`src/rtl/tone_decoder.sv`:
```
// tone_decoder: measures the half-period of a square-wave tone line and
// decodes it to one of the eight scale notes C4..C5 (codes 1..8). A note is
// reported only after STABLE consecutive matching half-periods; its start,
// end and duration are exposed so a played melody can be captured.
module tone_decoder #(
    parameter int HP_C4   = 191500,
    parameter int HP_D4   = 170000,
    parameter int HP_E4   = 151900,
    parameter int HP_F4   = 143200,
    parameter int HP_G4   = 127500,
    parameter int HP_A4   = 113600,
    parameter int HP_B4   = 101400,
    parameter int HP_C5   = 95600,
    parameter int TOL     = 2000,
    parameter int STABLE  = 4,
    parameter int TIMEOUT = 250000
) (
    input  logic        clk,
    input  logic        rst_n,
    input  logic        en,
    input  logic        tone_in,
    output logic        note_valid,
    output logic [3:0]  note_code,
    output logic        note_start,
    output logic        note_end,
    output logic [31:0] note_dur,
    output logic [17:0] hp_meas
);
    localparam int CW = $clog2(TIMEOUT + 2);
    localparam int MW = $clog2(STABLE + 1);
    localparam int HP_TAB [8] = '{HP_C4, HP_D4, HP_E4, HP_F4,
                                  HP_G4, HP_A4, HP_B4, HP_C5};

    typedef enum logic [1:0] {IDLE, ARMED, LOCKING, LOCKED} state_t;

    state_t        state_q, state_d;
    logic          sync1_q, sync2_q, prev_q;
    logic          edge_det, timeout;
    logic [CW-1:0] hp_cnt_q, hp_cnt_d;
    logic [CW:0]   meas;
    logic [3:0]    code;
    logic [3:0]    cand_q, cand_d;
    logic [MW-1:0] match_q, match_d;
    logic          valid_q, valid_d;
    logic [3:0]    code_q, code_d;
    logic          start_q, start_d;
    logic          end_q, end_d;
    logic [31:0]   dur_q, dur_d;
    logic [17:0]   hpm_q, hpm_d;

    // Window match; iterating downwards lets the lowest code win on overlap.
    function automatic logic [3:0] classify(input int m);
        logic [3:0] c;
        c = 4'd0;
        for (int k = 7; k >= 0; k--)
            if (m >= HP_TAB[k] - TOL && m <= HP_TAB[k] + TOL) c = 4'(k + 1);
        return c;
    endfunction

    assign edge_det = sync2_q ^ prev_q;
    assign timeout  = (hp_cnt_q == CW'(TIMEOUT));
    assign meas     = {1'b0, hp_cnt_q} + (CW + 1)'(1);
    assign code     = classify(int'(meas));

    // Two-flop synchronizer plus previous-value flop for edge detection.
    always_ff @(posedge clk or negedge rst_n) begin
        if (!rst_n) begin
            sync1_q <= 1'b0;
            sync2_q <= 1'b0;
            prev_q  <= 1'b0;
        end else begin
            sync1_q <= tone_in;
            sync2_q <= sync1_q;
            prev_q  <= sync2_q;
        end
    end

    // State, counters and output registers.
    always_ff @(posedge clk or negedge rst_n) begin
        if (!rst_n) begin
            state_q  <= IDLE;
            hp_cnt_q <= '0;
            cand_q   <= '0;
            match_q  <= '0;
            valid_q  <= 1'b0;
            code_q   <= '0;
            start_q  <= 1'b0;
            end_q    <= 1'b0;
            dur_q    <= '0;
            hpm_q    <= '0;
        end else begin
            state_q  <= state_d;
            hp_cnt_q <= hp_cnt_d;
            cand_q   <= cand_d;
            match_q  <= match_d;
            valid_q  <= valid_d;
            code_q   <= code_d;
            start_q  <= start_d;
            end_q    <= end_d;
            dur_q    <= dur_d;
            hpm_q    <= hpm_d;
        end
    end

    // Next-state: measure on each edge, track candidate note, lock and release.
    always_comb begin
        state_d  = state_q;
        cand_d   = cand_q;
        match_d  = match_q;
        valid_d  = valid_q;
        code_d   = code_q;
        start_d  = 1'b0;
        end_d    = 1'b0;
        dur_d    = dur_q;
        hpm_d    = hpm_q;
        hp_cnt_d = edge_det ? '0 : (timeout ? hp_cnt_q : hp_cnt_q + CW'(1));
        if (!en) begin
            state_d  = IDLE;
            hp_cnt_d = '0;
            cand_d   = '0;
            match_d  = '0;
            valid_d  = 1'b0;
            code_d   = '0;
            end_d    = (state_q == LOCKED);
        end else begin
            if (state_q == LOCKED && dur_q != 32'hFFFF_FFFF) dur_d = dur_q + 32'd1;
            // The arming edge has no preceding edge, so it yields no measurement.
            if (edge_det && state_q != IDLE) hpm_d = 18'(meas);
            unique case (state_q)
                IDLE: if (edge_det) state_d = ARMED;
                ARMED: begin
                    if (edge_det) begin
                        if (code != 4'd0) begin
                            state_d = LOCKING;
                            cand_d  = code;
                            match_d = MW'(1);
                        end
                    end else if (timeout) state_d = IDLE;
                end
                LOCKING: begin
                    if (edge_det) begin
                        if (code == 4'd0) begin
                            state_d = ARMED;
                            match_d = '0;
                        end else if (code == cand_q) begin
                            match_d = match_q + MW'(1);
                            if (match_q == MW'(STABLE - 1)) begin
                                state_d = LOCKED;
                                start_d = 1'b1;
                                valid_d = 1'b1;
                                code_d  = cand_q;
                                dur_d   = '0;
                            end
                        end else begin
                            cand_d  = code;
                            match_d = MW'(1);
                        end
                    end else if (timeout) begin
                        state_d = IDLE;
                        match_d = '0;
                    end
                end
                LOCKED: begin
                    if (edge_det) begin
                        if (code != cand_q) begin
                            end_d   = 1'b1;
                            valid_d = 1'b0;
                            code_d  = '0;
                            cand_d  = code;
                            match_d = (code != 4'd0) ? MW'(1) : '0;
                            state_d = (code != 4'd0) ? LOCKING : ARMED;
                        end
                    end else if (timeout) begin
                        end_d   = 1'b1;
                        valid_d = 1'b0;
                        code_d  = '0;
                        match_d = '0;
                        state_d = IDLE;
                    end
                end
                default: state_d = IDLE;
            endcase
        end
    end

    assign note_valid = valid_q;
    assign note_code  = code_q;
    assign note_start = start_q;
    assign note_end   = end_q;
    assign note_dur   = dur_q;
    assign hp_meas    = hpm_q;
endmodule

```
`config.mk`:
```
export PLATFORM = asap7
export DESIGN_NAME = tone_decoder
export DESIGN_NICKNAME = d
export VERILOG_FILES = /design/src/rtl/tone_decoder.sv
export SDC_FILE = /design/constraint.sdc
export NUM_CORES = 1
export LEC_CHECK = 0
export ABC_AREA = 1
export BUFFER_PORTS_ARGS = -buffer_cell BUFx4_ASAP7_75t_R
export CAP_MARGIN = 40
export CORE_ASPECT_RATIO = 1.1
export CORE_UTILIZATION = 56
export CORNER = BC
export CTS_CLUSTER_SIZE = 12
export DETAILED_ROUTE_END_ITERATION = 10
export HOLD_SLACK_MARGIN = 3.0
export PLACE_DENSITY = 0.88
export SYNTH_ARGS = -nofsm -noshare
export SYNTH_HDL_FRONTEND = slang
export SYNTH_SLANG_ARGS = --single-unit
```
`constraint.sdc`:
```
# times in ps, capacitances in fF
create_clock -name clk -period 390 [get_ports clk]
set_input_delay 19.5 -clock clk [delete_from_list [all_inputs] [get_ports clk]]
set_output_delay 19.5 -clock clk [all_outputs]
set_load 0.5 [all_outputs]
```
* After elaboration in Yosys (flattened, before gate mapping)
Index checks and enable logic that the tools add are counted.
Storage, ports and cells: word-level logic and storage cells 158, flip-flop bits (word level) 87, input bits 4, output and inout port bits 57
Cells by class: add/subtract/negate cells 4, reductions and logical operators 19, multiplexer cells 79, $lt $le $gt $ge 16, bitwise logic cells 1, equal/unequal tests 26
Operators with widths (number):
- $mux 32 | 6
- $mux 4 | 24
- $ge 19x17->1 const B | 4
- $ge 19x18->1 const B | 4
- $le 19x17->1 const B | 4
- $le 19x18->1 const B | 4
- $mux 18 | 3
- $add 32x1->32 const B | 1
- $ne 32x32->1 const B | 1
- $ne 3x3->1 const B | 10
- $mux 3 | 9
- $mux 2 | 12
- $mux 1 | 20
- $add 18x1->19 const B | 1
- $add 18x1->18 const B | 1
- $eq 18x18->1 const B | 1
- $pmux 4 s3 | 1
- $logic_and 1x1->1 | 10
- $ne 5x5->1 const B | 2
- $pmux 3 s3 | 1
- $ne 4x4->1 const B | 2
- $pmux 2 s4 | 1
- $pmux 4 s2 | 1
- $reduce_and 8->1 | 1
- 20 further kinds | 21

* Depth between registers and ports, before layout
Gate-level depths: netlist (run 1).
depth in word-level cells 17, mapped depth 25, depth with buffers taken out 23

* Worst setup path before layout (run 1)
OpenSTA, ideal clock, no wires.
kind register -> register, start point register hp_cnt_q[3], end point register start_q, in the netlist note_start, arrival time 401.9 ps, data required time 374.5 ps, cell stages (with the launch flop) 20, period minus slack after synthesis 417.4 ps, path buffers 2, setup time 15.5 ps, slack -27.4 ps, cell sequence DFFASRHQNx1 -> NOR2x1 -> NAND3x1 -> NOR3x1 -> NOR2x2 -> NOR2x2 -> NAND2x1 -> INVx1 -> NAND2x1 -> NAND2x1 -> NOR2x1 -> AOI21x1 -> NAND2x2 -> NOR2x2 -> NAND2x2 -> NAND2x2 -> NOR2x2 -> AND3x1 -> BUFx6f -> BUFx12f
Between the ends: longest elaborated chain between the ends 17, elaborated cells on any way between the ends 40, classes of those cells add/sub (1); order compare (16); eq/ne (1); mux (13); reduce/logical (9)
Ends and longest elaborated chain:
- from (decl) | RTL line 39 | logic [CW-1:0] hp_cnt_q, hp_cnt_d;
- from (signal assigned) | RTL line 93 | hp_cnt_q <= hp_cnt_d;
- $add 18x1->19 (*) | RTL line 62 | assign meas = {1'b0, hp_cnt_q} + (CW + 1)'(1);
- $ge 19x17->1 or $le 19x17->1 (tied branches) | RTL line 56 | if (m >= HP_TAB[k] - TOL && m <= HP_TAB[k] + TOL) c = 4'(k + 1);
- $logic_and 1x1->1 | RTL line 56
- $mux 4 (7 in a row) | RTL line 56
- $mux 4 (*) | RTL line 56
- $eq 4x4->1 | RTL line 145 | end else if (code == cand_q) begin
- $mux 1 | RTL line 145
- $mux 1 (*) | RTL line 142 | if (code == 4'd0) begin
- $mux 1 (*) | RTL line 141 | if (edge_det) begin
- $mux 1 (*) | RTL line 129 | unique case (state_q)
- $mux 1 (*) | RTL line 117 | if (!en) begin
- named net start_d | RTL line 46 | logic start_q, start_d;
- to (signal assigned) | RTL line 98 | start_q <= start_d;
- to (decl) | RTL line 46
Mark *: on every way through the listed nets, which the timed path passes. The rest lies on a longest branch. A chain may end at the register's enable or synchronous reset.

* Worst setup path after layout (run 1)
start point register hp_cnt_q[3], end point register dur_q[4], in the netlist note_dur[4]
Between the ends: longest elaborated chain between the ends 16, elaborated cells on any way between the ends 39, classes of those cells add/sub (1); order compare (16); eq/ne (1); mux (12); reduce/logical (9)
Ends and longest elaborated chain:
- $add 18x1->19 (*) | RTL line 62
- $ge 19x17->1 or $le 19x17->1 (tied branches) | RTL line 56
- $logic_and 1x1->1 | RTL line 56
- $mux 4 (7 in a row) | RTL line 56
- $mux 4 (*) | RTL line 56
- $eq 4x4->1 | RTL line 145
- $mux 32 | RTL line 145
- $mux 32 (*) | RTL line 142
- $mux 32 (*) | RTL line 141
- $mux 32 (*) | RTL line 129
- to (signal assigned) | RTL line 100 | dur_q <= dur_d;
- to (decl) | RTL line 48 | logic [31:0] dur_q, dur_d;
Mark *: on every way between the ends. The rest lies on a longest branch, timed or not.

==> results of run 1 <==
-- timing repair --
item / 4_1_cts / 5_1_grt
setup buffers: 36 / 18
gates cloned: 2 / 1
gates resized for setup: 55 / 27
hold endpoints to repair: 31 / 4
pin swaps: 43 / 35
hold buffers: 5 / 1
endpoints found under the setup margin: 48 / 48
-- cells by family (layout without fill, tap and decap cells) --
family                 count (synthesis)  count (layout)  share of synthesized area [%]
AND/OR/NAND/NOR                      489             489                           43.6
buffers and inverters                195             468                           8.51
AO/OA/AOI/OAI                        172             172                           16.6
flip-flops                            87              87                           28.5
XOR/XNOR                              20              20                           2.77
other                                  1              87                         0.0378
-- worst max-delay path, cell delays in order, from the launching register on --
cell,delay [ps]
DFFASRHQNx1,60
NOR2x2,19
NAND2x2,18
BUFx3,16
OAI21x1,12
NAND3x1,26
NOR2x1,19
NAND2x1,21
OAI21x1,13
INVx1,10
NOR2x1,9
NAND2x1,14
BUFx3,18
OAI21x1,13
OAI21x1,14
AOI21x1,14
NAND3x2,22
NOR2x1,12
NAND2x1,16
BUFx3,22
AND3x1,18
-- registers in the layout, summed over array words and instances (netlist names) --
name / cells
prev_q: 1
match_q: 3
note_valid: 1
hp_cnt_q: 18
note_code: 4
state_q: 2
note_dur: 32
cand_q: 4
note_start: 1
sync1_q: 1
note_end: 1
hp_meas: 18
sync2_q: 1
-- cell usage after synthesis (all sizes together) (6+ instances only) --
cell / number
OAI21: 68
AO21: 38
INV: 178
NAND3: 45
AND2: 31
NAND2: 151
BUF: 17
XOR2: 20
AOI211: 6
DFFASRHQN: 87
NOR3: 20
AND3: 40
AOI21: 52
NOR2: 182
OA21: 6
-- through the flow --
step	cell area, µm²	TNS (ps)
detailed placement	142	-491
global placement	142	-96.4
global route	154	-958
finish	154	-491
CTS	151	-30.9
floorplan	120	-548
-- worst paths after layout --
check	slack (ps)	cells past startpoint	to
worst max-delay path	-16	20	note_dur[4]
worst min-delay path	1	3	note_dur[20]
worst max register to register	-16	20	note_dur[4]
min in group clk	7	4	sync1_q
max in group asynchronous	314	3	hp_cnt_q[16]
worst min register to register	32	1	sync2_q
-- layer usage --
| layer | up-vias | routed length (µm) |
|---|---|---|
| M7 | - | 0 |
| M6 | 0 | 0 |
| M5 | 0 | 127 |
| M4 | 106 | 316 |
| M3 | 682 | 1660 |
| M2 | 5185 | 851 |
| M1 | 3640 | - |
-- cell type report --
class	instances	area (µm²)
well taps	110	3.21
clock buffers	9	0.919
tie cells	87	3.81
fillers	799	48.6
clock inverters	7	1.65
repair buffers	274	27.1
flip-flops and latches	87	33.0
multi-input cells	681	76.4
inverters	178	8.27
-- power breakdown --
part / switching [µW] / internal (µW) / leakage (µW) / total, µW
sequential: 22.3 / 249 / 0.00925 / 272
combinational: 156 / 108 / 0.0978 / 264
clock: 148 / 74.4 / 0.00138 / 223
total: 327 / 432 / 0.108 / 758
==> results.rst, run 1 <==
.. list-table::
   :header-rows: 1

   * - Metric
     - Value
   * - Outcome
     - complete, but fails checks
   * - Violations in the final reports
     - negative setup slack
   * - Via-per-instance ratio
     - 6.71
   * - Final setup violation count
     - 46
   * - Endpoint required time on the critical path
     - 429 ps
   * - Dominant synthesized flop cell
     - DFFASRHQNx1
   * - Global-route wire length before repair
     - 4440 µm
   * - Leak pwr
     - 0.108 µW
   * - Max-cap viol count
     - 0
   * - CTS Buf Count
     - 9
   * - Number of vias after detailed routing
     - 9613
   * - Worst setup path startpoint
     - hp_cnt_q[3]
   * - Filler-free cell count of the finished design
     - 1433
   * - Initial standard-cell utilization of the core
     - 57.1%
   * - Share of the clock period used by the worst path
     - 104%
   * - Die area
     - 268 µm²
   * - Layout cell share with drive strength beyond 1
     - 34.7%
   * - Final net count
     - 1322
   * - Deepest level of the CTS H-tree
     - 3
   * - Via count of the first global-routing pass
     - 9064
   * - Worst Tran Pin Value
     - 223 ps
   * - Most frequent standard cell in the layout excluding fill and tap cells
     - BUFx3
   * - Final core utilization
     - 76.1%
   * - Relative slew slack
     - 30.4%
   * - Max clock buf depth
     - 2
   * - Final antenna-violating net count
     - 0
   * - Setup WS pre-CTS
     - -19.3 ps
   * - Path type of the worst setup path
     - register to register
   * - Clock insertion delay at the later pin of the skew report
     - 53 ps
   * - DR DRC count
     - 0
   * - Number of sinks on the clock net
     - 87
   * - Number of distinct library cells after synthesis
     - 35
   * - Number of top-level pins
     - 61
   * - Max rail drop VDD
     - 0.00299 V
   * - Area growth syn-to-layout
     - 33.2%
   * - Sum of net half-perimeters after detailed placement
     - 2180 µm
   * - Fin. max-slew vios
     - 0
   * - Placed Instances
     - 1356
   * - Worst Skew
     - 5.82 ps
   * - GR Overflow Total
     - 0
   * - Routed length per instance
     - 2.06 µm
   * - Maximum number of pins on one net before global-route repair
     - 88
   * - Iteration count of the initial detailed-routing pass
     - 4
   * - RSZ-0062 raised after global routing
     - yes
   * - Reg-to-Reg Start
     - hp_cnt_q[3]
   * - Placement Rows
     - 55
   * - Ratio of total power to cell area
     - 4920 nW/µm²
   * - Total routed wirelength
     - 2960 µm
   * - Antenna diode count
     - 0
   * - Clock tree from TritonCTS
     - built
   * - Synthesized cell area
     - 116 µm²
   * - Class of the tightest hold or removal check
     - input port to async pin
   * - Die H
     - 17.1 µm
   * - Cell type with the highest aggregate area in the netlist
     - DFFASRHQNx1
   * - Overall Global Routing Usage
     - 13.0%
   * - Arrival @ worst endpoint
     - 445 ps
   * - Global routing M4 resource utilization
     - 2.03%
   * - Most used cells in the layout excluding fill and tap cells
     - 168 x BUFx3, 158 x INVx1, 137 x NOR2x1
   * - Reg clk slew, reported paths
     - 26 ps
   * - Avg Cell Area, Syn
     - 0.120 µm²
   * - Cell types occupying the most area after synthesis
     - DFFASRHQNx1 28%, NOR2x1 12%, NAND2x1 10%, OAI21x1 6.8%, INVx1 6.3%
   * - Final RePlAce weighted congestion
     - 0.628
   * - Total power after layout
     - 758 µW
   * - Synth top area share
     - 28.5%
   * - Area of the core
     - 203 µm²
   * - M3 Track Usage GR
     - 30.7%
   * - Cell count after synthesis
     - 964
   * - Type of destination of the critical path
     - register
   * - Highest achievable clock rate
     - 2460 MHz
   * - Master cell of the clock root buffer
     - BUFx4
   * - Synth async-reset ratio
     - 100%
   * - Largest fanout of any net on the critical path
     - 6
   * - Die X
     - 15.7 µm
   * - Final Hold Slack
     - 1.15 ps
   * - Count of buffers from port buffering
     - 60
   * - Setup WS post-layout
     - -16.0 ps
   * - Sequential-to-total area share from yosys stat
     - 28.5%
   * - Period minus WS final
     - 406 ps
   * - Startpoint kind of the worst setup timing path
     - register
   * - Hold violation count in the final report
     - 0
   * - Violation count after the first detailed-routing iteration
     - 147
   * - GRT M2 Usage
     - 26.2%
   * - Total of warnings raised by yosys
     - 1
   * - Flops & latches, synth
     - 87
   * - Top Usage Layer GRT
     - M3
No activity file was read; power rests on OpenSTA's default activity.
==> inputs of run 2 (changes only) <==
CAP_MARGIN = not set   (was 40)
CELL_PAD_IN_SITES_DETAIL_PLACEMENT = 1   (was not set)
CELL_PAD_IN_SITES_GLOBAL_PLACEMENT = 1   (was not set)
CORE_UTILIZATION = 30   (was 56)
PLACE_DENSITY = 0.66   (was 0.88)
==> results.rst, run 2 (synthesis results as in run 1) <==
.. list-table::
   :header-rows: 1

   * - Metric
     - Value
   * - Outcome
     - complete, but fails checks
   * - Violations in the final reports
     - negative setup slack
   * - Fill cell count
     - 2510
   * - Final net count
     - 1312
   * - Arrival @ worst endpoint
     - 440 ps
   * - Period minus WS final
     - 401 ps
   * - Part of the power in combinational logic
     - 33.8%
   * - Share of the clock period used by the worst path
     - 103%
   * - Max rail drop VDD
     - 0.00224 V
   * - Family with the most delay on the worst path
     - simple AND/OR/NAND/NOR gates
   * - Total routed wirelength
     - 3010 µm
   * - Final antenna-violating net count
     - 0
   * - Number of top-level pins
     - 61
   * - Area of the core
     - 383 µm²
   * - Largest fanout of any net on the critical path
     - 12
   * - Placement Rows
     - 76
   * - Path type of the worst setup path
     - register to register
   * - Total power after layout
     - 737 µW
   * - Setup WS pre-CTS
     - -15.4 ps
   * - Area growth syn-to-layout
     - 31.4%
   * - Clock insertion delay at the later pin of the skew report
     - 53 ps
   * - Clock tree from TritonCTS
     - built
   * - Global-route wire length before repair
     - 4630 µm
   * - RSZ-0062 raised after global routing
     - yes
   * - Number of vias after detailed routing
     - 9101
   * - Total Negative Setup Slacks
     - -289 ps
   * - Die X
     - 20.7 µm
   * - Maximum number of pins on one net before global-route repair
     - 88
   * - Final RePlAce weighted congestion
     - 0.576
   * - Sw Pwr
     - 314 µW
   * - Multi-input gate area in the final layout
     - 75.1 µm²
   * - Flip-flop count of the largest register, all copies and words added
     - 32
   * - Violation count after the first detailed-routing iteration
     - 146
   * - Max clock buf depth
     - 2
   * - Most used cells in the layout excluding fill and tap cells
     - 170 x BUFx3, 159 x INVx1, 144 x NOR2x1
   * - Ratio of total power to cell area
     - 4840 nW/µm²
   * - DR DRC count
     - 0
   * - Overall Global Routing Usage
     - 7.91%
   * - Count of buffers from port buffering
     - 60
   * - Reg clk slew, reported paths
     - 24 ps
   * - Fraction of power spent switching nets
     - 42.7%
   * - Class of the tightest hold or removal check
     - input port to async pin
   * - Register share of total power
     - 36.6%
   * - GRT M2 Usage
     - 17.1%
   * - Filler-free cell count of the finished design
     - 1465
   * - Total M3 wirelength after detailed routing
     - 1660 µm
   * - M3 Track Usage GR
     - 18.1%
   * - GR Overflow Total
     - 0
   * - M4 WL post-DR
     - 145 µm
   * - Leak pwr
     - 0.104 µW
   * - Critical Path, Cell by Cell
     - NOR2x2, BUFx3, NAND2x2, BUFx3, OAI21x1, NAND2x1, BUFx3, NOR2x1, NAND2x1, NOR2x1, NAND2x1, NOR2x1, INVx1, OAI21x1, NAND2x1, NAND2x1, OAI21x1, NAND2x2, NAND3x2, NOR2x1, NAND2x1, BUFx6f, AND3x1
   * - Worst Tran Pin Value
     - 244 ps
   * - Iteration count of the initial detailed-routing pass
     - 4
   * - Setup WS post-layout
     - -11.3 ps
   * - Via-per-instance ratio
     - 6.21
   * - Cell-internal power
     - 423 µW
   * - Deepest level of the CTS H-tree
     - 3
   * - Stage delay of the slowest cell on the critical path
     - 52 ps
   * - Most common cell type on the critical path
     - NAND2x1
   * - Area occupied by registers
     - 33.0 µm²
   * - Routed length per instance
     - 2.05 µm
   * - Top Usage Layer GRT
     - M3
   * - Antenna diode count
     - 0
   * - Number of sinks on the clock net
     - 87
   * - Final setup violation count
     - 44
   * - Cell type of the slowest stage on the worst timing path
     - DFFASRHQNx1
   * - Most frequent standard cell in the layout excluding fill and tap cells
     - BUFx3
   * - Buffers & Inverters on Critical Path
     - 5
   * - M2 wire length
     - 1150 µm
   * - Hold violation count in the final report
     - 0
   * - Master cell of the clock root buffer
     - BUFx4
   * - Final Hold Slack
     - 2.24 ps
   * - Die area
     - 469 µm²
   * - Portion of total power attributed to the clock network
     - 29.6%
   * - Placed Instances
     - 1407
   * - Global routing M4 resource utilization
     - 1.41%
   * - Via count of the first global-routing pass
     - 8712
   * - Highest achievable clock rate
     - 2490 MHz
   * - Type of destination of the critical path
     - register
   * - CTS Buf Count
     - 9
   * - Layout cell share with drive strength beyond 1
     - 33.0%
   * - Max-cap viol count
     - 0
   * - Endpoint required time on the critical path
     - 429 ps
   * - Fin. max-slew vios
     - 0
   * - Startpoint kind of the worst setup timing path
     - register
   * - Initial standard-cell utilization of the core
     - 30.2%
   * - Die H
     - 22.6 µm
   * - Sum of net half-perimeters after detailed placement
     - 2540 µm
   * - Worst Skew
     - 4.73 ps
   * - Relative slew slack
     - 23.9%
-- run 2: final timing paths --
path | startpoint | to | slack, ps | cells after the start
worst max-delay path | hp_cnt_q[6] | note_dur[4] | -11 | 23
worst min-delay path | rst_n | note_dur[25] | 2 | 3
worst max register to register | hp_cnt_q[6] | note_dur[4] | -11 | 23
worst min register to register | sync1_q | sync2_q | 31 | 1
max in group asynchronous | rst_n | hp_meas[14] | 310 | 3
min in group clk | en | state_q[1] | 13 | 4
-- run 2: worst register-to-register path: stages, from the launching register on --
cell and delay, ps:
DFFASRHQNx1 52, NOR2x2 17, BUFx3 18, NAND2x2 10, BUFx3 17, OAI21x1 10
NAND2x1 19, BUFx3 19, NOR2x1 10, NAND2x1 13, NOR2x1 10, NAND2x1 13
NOR2x1 13, INVx1 12, OAI21x1 13, NAND2x1 17, NAND2x1 14, OAI21x1 16
NAND2x2 10, NAND3x2 19, NOR2x1 14, NAND2x1 11, BUFx6f 18, AND3x1 23
-- run 2: stage by stage --
stage,util (%),cell area [µm²]
final,39.7,152
after global placement,37.6,144
after global routing,39.7,152
after floorplan,-,120
after CTS,38.9,149
after detailed placement,37.6,144
-- run 2: power by group through the flow --
stage | combinational, µW | clock, µW | sequential (µW)
2_1_floorplan | 188 | 0 | 271
3_3_place_gp | 245 | 0 | 277
3_5_place_dp | 247 | 0 | 277
4_1_cts | 250 | 222 | 270
5_1_grt | 263 | 231 | 272
6_report | 249 | 218 | 270
-- run 2: cell type report --
class | instances | share of cell area, %
multi-input cells | 681 | 49.3
flip-flops and latches | 87 | 21.7
repair buffers | 264 | 16.7
inverters | 178 | 5.37
well taps | 152 | 2.91
tie cells | 87 | 2.50
clock inverters | 7 | 0.900
clock buffers | 9 | 0.603
-- run 2: what timing repair did --
item | 4_1_cts | 5_1_grt
setup buffers | 13 | 22
hold endpoints to repair | 41 | 3
pin swaps | 14 | 20
endpoints found under the setup margin | 48 | 48
gates resized for setup | 19 | 24
hold buffers | 6 | 1
-- run 2: layer usage --
metal / part of all wire [%] / up-vias
M1: - / 3622
M2: 38 / 5135
M3: 55 / 300
M4: 4.8 / 44
M5: 1.6 / 0
M6: 0 / 0
M7: 0 / -
==> inputs of run 3 (changes only) <==
CORE_UTILIZATION = 44   (was 30)
PLACE_DENSITY = 0.87   (was 0.66)
==> results.rst, run 3 (synthesis results as in run 1) <==
.. list-table::
   :header-rows: 1

   * - Metric
     - Value
   * - Global-route wire length before repair
     - 4850 µm
   * - Violation count after the first detailed-routing iteration
     - 127
   * - Part of the power in combinational logic
     - 34.1%
   * - Fraction of power spent switching nets
     - 42.9%
   * - Worst hold path depth
     - 4
   * - Initial standard-cell utilization of the core
     - 45.0%
   * - Number of top-level pins
     - 61
   * - Class of the tightest hold or removal check
     - input port to register
   * - Fill cell count
     - 1984
   * - Setup slack of the worst register-to-register path
     - -16 ps
   * - Number of vias after detailed routing
     - 9395
   * - Setup WS post-layout
     - -16.1 ps
   * - M4 WL post-DR
     - 196 µm
   * - Final setup violation count
     - 48
   * - Die X
     - 17.5 µm
   * - Number of cells traversed by the worst register-to-register path
     - 21
   * - Hold violation count in the final report
     - 0
   * - Filler-free cell count of the finished design
     - 1414
   * - Highest achievable clock rate
     - 2460 MHz
   * - Most used cells in the layout excluding fill and tap cells
     - 158 x INVx1, 147 x BUFx3, 143 x NOR2x1
   * - Max rail drop VDD
     - 0.00303 V
   * - Register share of total power
     - 36.4%
   * - Iteration count of the initial detailed-routing pass
     - 4
   * - M2 wire length
     - 1120 µm
   * - Final RePlAce weighted congestion
     - 0.599
   * - RSZ-0062 raised after global routing
     - yes
   * - Max clock buf depth
     - 2
   * - Final Hold Slack
     - 6.19 ps
   * - Endpoint required time on the critical path
     - 429 ps
   * - Reg-to-Reg Start
     - hp_cnt_q[1]
   * - Startpoint kind of the worst setup timing path
     - register
   * - Most frequent standard cell in the layout excluding fill and tap cells
     - INVx1
   * - Reg2Reg Capture Point
     - note_dur[8]
   * - Count of buffers from port buffering
     - 60
   * - Routed length per instance
     - 2.28 µm
   * - Total routed wirelength
     - 3230 µm
   * - Share of the clock period used by the worst path
     - 104%
   * - Die H
     - 19.0 µm
   * - Type of destination of the critical path
     - register
   * - Area of the core
     - 258 µm²
   * - Relative slew slack
     - 39.6%
   * - Largest fanout of any net on the critical path
     - 12
   * - Arrival @ worst endpoint
     - 445 ps
   * - Violations in the final reports
     - negative setup slack
   * - Clock tree from TritonCTS
     - built
   * - DR DRC count
     - 0
   * - Deepest level of the CTS H-tree
     - 3
   * - Setup WS pre-CTS
     - -18.4 ps
   * - Flip-flop count of the largest register, all copies and words added
     - 32
   * - Period minus WS final
     - 406 ps
   * - Area growth syn-to-layout
     - 29.1%
   * - Fin. max-slew vios
     - 0
   * - Layout cell share with drive strength beyond 1
     - 32.1%
   * - Path type of the worst setup path
     - register to register
   * - Placement Rows
     - 62
   * - GR Overflow Total
     - 0
   * - Final antenna-violating net count
     - 0
   * - Origin of the worst min-delay path
     - tone_in
   * - Die area
     - 332 µm²
   * - Worst Skew
     - 4.86 ps
   * - Reg clk slew, reported paths
     - 23 ps
   * - Master cell of the clock root buffer
     - BUFx4
   * - Placed Instances
     - 1346
   * - Max-cap viol count
     - 0
   * - Number of sinks on the clock net
     - 87
   * - Final net count
     - 1289
   * - Leak pwr
     - 0.101 µW
   * - Ratio of total power to cell area
     - 4970 nW/µm²
   * - CTS Buf Count
     - 9
   * - Via-per-instance ratio
     - 6.64
   * - Sw Pwr
     - 319 µW
   * - Antenna diode count
     - 0
   * - Sum of net half-perimeters after detailed placement
     - 2440 µm
   * - Outcome
     - complete, but fails checks
   * - Portion of total power attributed to the clock network
     - 29.5%
   * - Worst Tran Pin Value
     - 193 ps
   * - Total M3 wirelength after detailed routing
     - 1840 µm
   * - Cell-internal power
     - 424 µW
   * - Clock insertion delay at the later pin of the skew report
     - 53 ps
   * - Maximum number of pins on one net before global-route repair
     - 88
   * - Via count of the first global-routing pass
     - 9091
   * - Final core utilization
     - 58.1%
   * - Hold worst-path end
     - sync1_q
   * - Overall Global Routing Usage
     - 11.5%
==> run 3: changes by cell type in the layout (fill, tap and decap cells not counted), moves of 2 or more <==
cell,previous run,this run
NOR3x1,19,17
BUFx3,170,147
BUFx4f,1,3
NOR3x2,1,3
==> run 3: final cells by class <==
cell class                 count  area, µm²  area share (%)
multi-input combinational    681       75.5            50.5
sequential                    87       33.0            22.0
timing repair buffer         241       23.4            15.7
inverter                     178       8.21            5.49
tie                           87       3.81            2.54
tap                          124       3.62            2.42
clock inverter                 7       1.14           0.760
clock buffer                   9      0.919           0.614
==> run 3: power by group through the flow <==
stage,Combinational [µW],Sequential (µW),Clock (µW)
after floorplan,188,271,0
after global placement,243,277,0
after detailed placement,247,277,0
after CTS,249,270,220
after global routing,265,272,230
final,253,270,219
==> run 3: metal layers <==
layer / share of wire, % / GRT usage, % / up-vias
M1: - / - / 3575
M3: 57 / 26.8 / 433
M4: 6.1 / 1.78 / 69
M2: 35 / 24.0 / 5318
M7: 0 / 0 / -
M6: 0 / 0 / 0
M5: 2.2 / 2.38 / 0
==> run 3: worst max-delay path, cell delays in order (launching register included) <==
cell and delay [ps]:
DFFASRHQNx1 51, NOR2x2 22, BUFx6f 20, NAND3x1 13
NOR2x1 23, AOI21x1 20, NOR2x2 23, NAND2x2 18
NOR2x1 13, NAND2x1 13, NOR2x1 10, OAI21x1 14
AOI21x1 17, BUFx6f 19, NAND3x1 13, NAND2x1 14
NAND3x2 22, NOR2x1 11, NAND2x1 11, BUFx6f 18
INVx3 9, AOI211x1 11
==> run 3: what timing repair did <==
item,in CTS,in global routing
setup buffers,26,20
endpoints found under the hold margin,26,5
gates cloned,0,0
setup endpoints to repair,48,48
resized for setup,32,10
pin swaps,52,15
hold buffers,5,1
==> run 3: through the flow <==
step	setup TNS, ps	total power [µW]	cell area, µm²
2_1_floorplan	-548	459	120
3_3_place_gp	-146	520	140
3_5_place_dp	-663	525	140
4_1_cts	-93.9	740	147
5_1_grt	-1064	767	150
6_report	-539	743	150
==> run 3: worst max path at each step <==
stage	end	slack, ps	cells after the start	from
global route	note_dur[8]	-29	21	hp_cnt_q[3]
global placement	state_q[1]	-8	22	hp_cnt_q[4]
CTS	note_dur[7]	-5	18	hp_cnt_q[3]
finish	note_dur[8]	-16	21	hp_cnt_q[1]
detailed placement	state_q[1]	-18	22	hp_cnt_q[4]
floorplan	note_dur[11]	-21	22	hp_cnt_q[1]
